===== config.mk =====
export PLATFORM = asap7
export DESIGN_NAME = bus_arbiter_flat
export DESIGN_NICKNAME = d
export VERILOG_FILES = /design/src/rtl/bus_arbiter_pkg.sv /design/src/rtl/bus_arbiter_if.sv /design/src/rtl/bus_arbiter_rr_pick.sv /design/src/rtl/bus_arbiter.sv /design/src/flat_wrapper.sv
export SDC_FILE = /design/constraint.sdc
export NUM_CORES = 1
export LEC_CHECK = 0
export BUFFER_PORTS_ARGS = -buffer_cell BUFx3_ASAP7_75t_R
export CAP_MARGIN = 20
export CORE_MARGIN = 1.5
export CORE_UTILIZATION = 55
export CORNER = BC
export DETAILED_ROUTE_END_ITERATION = 8
export PLACE_DENSITY = 0.81
export SETUP_SLACK_MARGIN = 10.0
export SYNTH_ARGS = -nofsm -noshare
export SYNTH_HDL_FRONTEND = slang
export SYNTH_HIERARCHICAL = 1
export SYNTH_MINIMUM_KEEP_SIZE = 0
export SYNTH_SLANG_ARGS = --single-unit

===== constraint.sdc =====
# times in ps, capacitances in fF
create_clock -name clk -period 510 [get_ports clk]
set_clock_uncertainty 20 [all_clocks]
set_input_delay 76.5 -clock clk [delete_from_list [all_inputs] [get_ports clk]]
set_output_delay 76.5 -clock clk [all_outputs]
set_load 1 [all_outputs]

===== src/rtl/bus_arbiter_pkg.sv =====
// bus_arbiter_pkg
//   Shared constants and types for the master-side bus arbiter.
//   BUS_MASTER_0..7 : master index constants
//   BUS_MASTER_CH   : maximum number of master channels supported
//   BUS_OWNER_W     : owner index width wide enough for BUS_MASTER_CH
//   ENABLE/DISABLE  : single-bit enable levels
//   arb_state_t     : arbiter FSM state type
package bus_arbiter_pkg;

    localparam int unsigned BUS_MASTER_0  = 0;
    localparam int unsigned BUS_MASTER_1  = 1;
    localparam int unsigned BUS_MASTER_2  = 2;
    localparam int unsigned BUS_MASTER_3  = 3;
    localparam int unsigned BUS_MASTER_4  = 4;
    localparam int unsigned BUS_MASTER_5  = 5;
    localparam int unsigned BUS_MASTER_6  = 6;
    localparam int unsigned BUS_MASTER_7  = 7;
    localparam int unsigned BUS_MASTER_CH = 8;
    localparam int unsigned BUS_OWNER_W   = 3;

    localparam logic ENABLE  = 1'b1;
    localparam logic DISABLE = 1'b0;

    typedef enum logic {
        ARB_IDLE,
        ARB_OWNED
    } arb_state_t;

endpackage


===== src/rtl/bus_arbiter_if.sv =====
// bus_arbiter_if
//   Groups the arbiter request/grant signals.
//   m_req    : per-master request (driven by masters)
//   m_grnt   : one-hot grant (driven by arbiter)
//   owner    : index of granted master, valid while bus_busy
//   bus_busy : any grant active
//   preempt  : one-cycle pulse when a grant is revoked by hold expiry
//   Modports: slave (arbiter side), master (requester side).
interface bus_arbiter_if #(
    parameter int unsigned NUM_MASTERS = 4,
    parameter int unsigned IDX_W       = 2
);
    logic [NUM_MASTERS-1:0] m_req;
    logic [NUM_MASTERS-1:0] m_grnt;
    logic [IDX_W-1:0]       owner;
    logic                   bus_busy;
    logic                   preempt;

    modport slave  (input  m_req, output m_grnt, output owner, output bus_busy, output preempt);
    modport master (output m_req, input  m_grnt, input  owner, input  bus_busy, input  preempt);
endinterface


===== src/rtl/bus_arbiter_rr_pick.sv =====
// bus_arbiter_rr_pick
//   Combinational round-robin priority picker.
//   i_req    : request vector
//   i_start  : first index to examine; scan proceeds upward, wrapping modulo N
//   o_winner : index of the first set request found
//   o_found  : 1 when any request is set
module bus_arbiter_rr_pick #(
    parameter int unsigned N = 4,
    parameter int unsigned W = 2
) (
    input  logic [N-1:0] i_req,
    input  logic [W-1:0] i_start,
    output logic [W-1:0] o_winner,
    output logic         o_found
);

    int unsigned w_idx;

    always_comb begin
        o_winner = '0;
        o_found  = 1'b0;
        w_idx    = 0;
        for (int unsigned k = 0; k < N; k++) begin
            w_idx = int'(i_start) + k;
            if (w_idx >= N) begin
                w_idx = w_idx - N;
            end
            if (!o_found && i_req[W'(w_idx)]) begin
                o_found  = 1'b1;
                o_winner = W'(w_idx);
            end
        end
    end

endmodule


===== src/rtl/bus_arbiter.sv =====
// bus_arbiter
//   Round-robin bus arbiter with registered one-hot grant and optional
//   hold limit that forces hand-off when other masters are waiting.
//   clk     : system clock
//   reset_n : asynchronous active-low reset
//   bus     : bus_arbiter_if.slave (m_req in; m_grnt, owner, bus_busy,
//             preempt out)
module bus_arbiter
    import bus_arbiter_pkg::*;
#(
    parameter int unsigned NUM_MASTERS = 4,
    parameter int unsigned IDX_W       = 2,
    parameter int unsigned MAX_HOLD    = 16,
    parameter int unsigned HOLD_W      = 5
) (
    input  logic          clk,
    input  logic          reset_n,
    bus_arbiter_if.slave  bus
);

    localparam logic [HOLD_W-1:0] HOLD_LAST = HOLD_W'((MAX_HOLD == 0) ? 0 : MAX_HOLD - 1);
    // Unlimited hold: counter just saturates at its maximum.
    localparam logic [HOLD_W-1:0] HOLD_SAT  = (MAX_HOLD == 0) ? '1 : HOLD_LAST;

    arb_state_t             r_state;
    logic [NUM_MASTERS-1:0] r_grnt;
    logic [IDX_W-1:0]       r_owner;
    logic [IDX_W-1:0]       r_ptr;
    logic [HOLD_W-1:0]      r_hold;
    logic                   r_preempt;

    logic [IDX_W-1:0]       w_start;
    logic [NUM_MASTERS-1:0] w_scan_req;
    logic [IDX_W-1:0]       w_win;
    logic                   w_found;
    logic                   w_owner_req;
    logic                   w_hold_exp;
    logic [NUM_MASTERS-1:0] w_new_grnt;

    assign w_start     = (r_ptr == IDX_W'(NUM_MASTERS - 1)) ? '0 : r_ptr + 1'b1;
    // While owned, the owner is masked out so "found" means another master waits.
    assign w_scan_req  = (r_state == ARB_OWNED) ? (bus.m_req & ~r_grnt) : bus.m_req;
    assign w_owner_req = bus.m_req[r_owner];
    assign w_hold_exp  = (MAX_HOLD != 0) && (r_hold == HOLD_LAST);
    assign w_new_grnt  = NUM_MASTERS'(1) << w_win;

    bus_arbiter_rr_pick #(
        .N (NUM_MASTERS),
        .W (IDX_W)
    ) u_pick (
        .i_req    (w_scan_req),
        .i_start  (w_start),
        .o_winner (w_win),
        .o_found  (w_found)
    );

    always_ff @(posedge clk or negedge reset_n) begin
        if (!reset_n) begin
            r_state   <= ARB_IDLE;
            r_grnt    <= '0;
            r_owner   <= '0;
            r_ptr     <= IDX_W'(NUM_MASTERS - 1);
            r_hold    <= '0;
            r_preempt <= DISABLE;
        end else begin
            r_preempt <= DISABLE;
            case (r_state)
                ARB_IDLE: begin
                    if (w_found) begin
                        r_state <= ARB_OWNED;
                        r_grnt  <= w_new_grnt;
                        r_owner <= w_win;
                        r_ptr   <= w_win;
                        r_hold  <= '0;
                    end
                end
                ARB_OWNED: begin
                    if (w_owner_req) begin
                        if (w_hold_exp && w_found) begin
                            r_grnt    <= w_new_grnt;
                            r_owner   <= w_win;
                            r_ptr     <= w_win;
                            r_hold    <= '0;
                            r_preempt <= ENABLE;
                        end else if (r_hold != HOLD_SAT) begin
                            r_hold <= r_hold + 1'b1;
                        end
                    end else if (w_found) begin
                        r_grnt  <= w_new_grnt;
                        r_owner <= w_win;
                        r_ptr   <= w_win;
                        r_hold  <= '0;
                    end else begin
                        r_state <= ARB_IDLE;
                        r_grnt  <= '0;
                        r_hold  <= '0;
                    end
                end
                default: begin
                    r_state <= ARB_IDLE;
                    r_grnt  <= '0;
                end
            endcase
        end
    end

    assign bus.m_grnt   = r_grnt;
    assign bus.owner    = r_owner;
    assign bus.bus_busy = |r_grnt;
    assign bus.preempt  = r_preempt;

endmodule


===== src/flat_wrapper.sv =====
// flat-port wrapper written by rule: the top's interface ports become plain ports
module bus_arbiter_flat import bus_arbiter_pkg::*;
#(
    parameter int unsigned NUM_MASTERS = 4,
    parameter int unsigned IDX_W       = 2,
    parameter int unsigned MAX_HOLD    = 16,
    parameter int unsigned HOLD_W      = 5
)
  (clk, reset_n, bus_m_req, bus_m_grnt, bus_owner, bus_bus_busy, bus_preempt);
  bus_arbiter_if #(.NUM_MASTERS(NUM_MASTERS), .IDX_W(IDX_W)) bus_i ();
  input  logic clk;
  input  logic reset_n;
  input wire logic [$bits(bus_i.m_req)-1:0] bus_m_req;
  output wire logic [$bits(bus_i.m_grnt)-1:0] bus_m_grnt;
  output wire logic [$bits(bus_i.owner)-1:0] bus_owner;
  output wire logic [$bits(bus_i.bus_busy)-1:0] bus_bus_busy;
  output wire logic [$bits(bus_i.preempt)-1:0] bus_preempt;
  assign bus_i.m_req = bus_m_req;
  assign bus_m_grnt = bus_i.m_grnt;
  assign bus_owner = bus_i.owner;
  assign bus_bus_busy = bus_i.bus_busy;
  assign bus_preempt = bus_i.preempt;
  bus_arbiter #(.NUM_MASTERS(NUM_MASTERS), .IDX_W(IDX_W), .MAX_HOLD(MAX_HOLD), .HOLD_W(HOLD_W)) u_core (.clk(clk), .reset_n(reset_n), .bus(bus_i));
endmodule

==> reports/metrics.yaml <==
cts-htree-levels: 1
dieArea_um2: 65.8
crit_required_ps: 510
intPower_mw: 0.166
path_class: "flop to flop"
fin_util_pct: 69.4
antenna_cells: 0
cts_buffers: 3
ys_ff_latch: 15
synth_area_leaders: "DFFASRHQNx1, OAI21x1, INVx1, NAND2x1, OA211x2"
rows: 18
port_buffers: 13
seq_power_share_pct: 27.9
worstSetupStartpointType: "flop"
clock_latency_ps: 32
io_pins: 14
vias: 1053
combPwrFrac_pct: 60.1
wl_um: 264
ys_seq_area_share_pct: 39.6
yosysUniqueCellTypes: 25
syn-instance-count: 109
clkPwrFrac_pct: 12.0
core_area_um2: 24.7
viasPerCell: 6.12
grt_max_degree: 16
cap_violations: 0
min_from: "u_core/r_ptr[1]"
status: "finished clean"
p_sw_mw: 0.137
worstMarginPinSlew_ps: 60.4
grt_pass1_wl_um: 454
drc: 0
drive_above_1_share_pct: 27.2
crit_fanout: 9
drv_slew: 0
cts_setup_buffers: 0
max_clock_freq_mhz: 3710
timing.rr.end: "u_core/bus.m_grnt[1]"
cts.clk_slew.worst_paths_ps: 21
r2r_cells: 6
fin_crit_sh_pct: 52.8
grt_pass1_vias: 1040
arrival_ps: 269
power_leakage_nw: 8.05
die_h_um: 8.11
nets: 143
grtUsageTotal_pct: 5.30
first_pass_iters: 3
synth_area_leader_cell: "DFFASRHQNx1"
cp-end-kind: "flop"
setup_tns_ps: 0
peakVddDrop_v: 0.00536
yosys_warnings: 34
postCtsHoldBufs: 0
antenna_left: 0
overflow: 0
rsz0062_at_grt: "no"
whs_path_depth: 1
place_hpwl_um: 217
clockRootBuffer: "BUFx2"
synth.avg_cell_area_um2: 0.132
rrSetupSlack_ps: 241
min_path_type: "flop to flop"
finalHoldViolations: 0
synth_top_area_share_pct: 39.6
cts_tree: "built"
die_w_um: 8.11
cts_resized: 0
drt_first_iter_violations: 27
r2r-start: "u_core/r_state"
gp_congestion: 0.530
synthesis.area_um2: 14.4
syn2layout_area_growth_pct: 19.1
p_sw_share_pct: 45.1
wire_per_inst_um: 1.53
fin_crit_ps: 269
final-setup-viol-count: 0
clock_path_buffers: 2
power-per-cell-area_mw_per_mm2: 17700
slew_headroom_pct: 81.1
cts_sinks: 15
start_util_pct: 58.3
hold_end: "u_core/r_ptr[1]"
-- worst max-delay path, stage by stage (launching register included) --
cell and delay, ps:
DFFASRHQNx1 67, OA21x2 33, OR4x1 34, AND5x1 24
OR4x2 37, OA211x2 30, AOI21x1 9
-- power by group through the flow --
stage / registers [mW] / logic [mW] / clock network [mW]
after floorplan: 0.0804 / 0.170 / 0
after detailed placement: 0.0859 / 0.182 / 0
final: 0.0846 / 0.182 / 0.0363
after CTS: 0.0846 / 0.182 / 0.0364
after global routing: 0.0862 / 0.191 / 0.0379
after global placement: 0.0851 / 0.177 / 0
-- logic make-up after synthesis --
| family | Yosys count | share of synthesized area [%] |
|---|---|---|
| buf+inv | 26 | 10.6 |
| compound gates | 37 | 29.5 |
| other cells | 1 | 0.304 |
| flops | 15 | 39.6 |
| simple gates | 29 | 18.9 |
| xor+xnor | 1 | 1.12 |
-- final cells by class --
class | instances | area, um^2
timing repair buffer | 13 | 1.14
fill | 145 | 7.55
tie | 15 | 0.656
sequential | 15 | 5.69
tap | 36 | 1.05
inverter | 22 | 1.02
multi-input combinational | 67 | 7.12
clock buffer | 4 | 0.452
-- metrics by stage --
| step | worst slack, ps | hold WS, ps | cell area, um^2 | power, mW | instances |
|---|---|---|---|---|---|
| after floorplan | 256 | 18.3 | 15.0 | 0.250 | 123 |
| after global placement | 239 | 19.6 | 16.7 | 0.262 | 168 |
| after detailed placement | 237 | 19.7 | 16.7 | 0.268 | 168 |
| after CTS | 241 | 19.8 | 17.1 | 0.303 | 172 |
| after global routing | 235 | 19.2 | 17.1 | 0.315 | 172 |
| final | 241 | 19.9 | 17.1 | 0.303 | 172 |
-- cells in the final DEF, fill, tap and decap left out --
master,n
INVx1,20
DFFASRHQNx1,15
TIEHIx1,15
BUFx3,13
OAI21x1,11
NAND2x1,10
AO21x1,7
OA211x2,6
OR3x1,6
OA21x2,5
AOI21x1,4
BUFx2,3
AND2x2,3
NOR2x1,2
OR4x1,2
OA31x2,2
AO32x1,2
AND3x1,2
BUFx12,1
INVx4,1
AND4x1,1
XOR2x2,1
NOR3x1,1
AND5x1,1
OR4x2,1
INVx2,1
-- synthesized netlist by cell type --
cell,instances
OAI21x1,11
OR4x1,2
BUFx6f,3
OA21x2,5
OA31x2,2
AO32x1,2
AND2x2,3
AND5x1,1
BUFx2,1
AND4x1,1
NOR2x1,2
AOI21x1,4
INVx4,1
NOR3x1,1
TIEHIx1,1
INVx2,1
OA211x2,6
OR4x2,1
NAND2x1,10
DFFASRHQNx1,15
XOR2x2,1
OR3x1,6
AO21x1,7
AND3x1,2
INVx1,20
-- worst max-delay path by stage --
stage | to | startpoint | depth (start not counted)
5_1_grt | u_core/bus.m_grnt[1] | u_core/r_state | 6
4_1_cts | u_core/bus.m_grnt[1] | u_core/r_state | 6
6_report | u_core/bus.m_grnt[1] | u_core/r_state | 6
2_1_floorplan | u_core/bus.m_grnt[1] | bus_m_req[3] | 6
3_3_place_gp | u_core/bus.m_grnt[3] | bus_m_req[3] | 7
3_5_place_dp | u_core/bus.m_grnt[1] | bus_m_req[3] | 7
-- layer usage --
layer	vias to the layer above	wire length [um]	share of wire [%]	global-route usage, %
M7	-	0	0	0
M6	0	0	0	0
M5	0	11	4.2	2.06
M4	15	25	9.5	1.78
M3	57	146	55	12.6
M2	574	80	30	9.06
M1	407	-	-	-
-- flip-flops by register name, summed over array words and instances (netlist names) --
name / count
u_core/bus.m_grnt: 4
u_core/bus.preempt: 1
u_core/r_state: 1
u_core/bus.owner: 2
u_core/r_hold: 5
u_core/r_ptr: 2
Note: power is estimated with default switching activity, not from simulation.
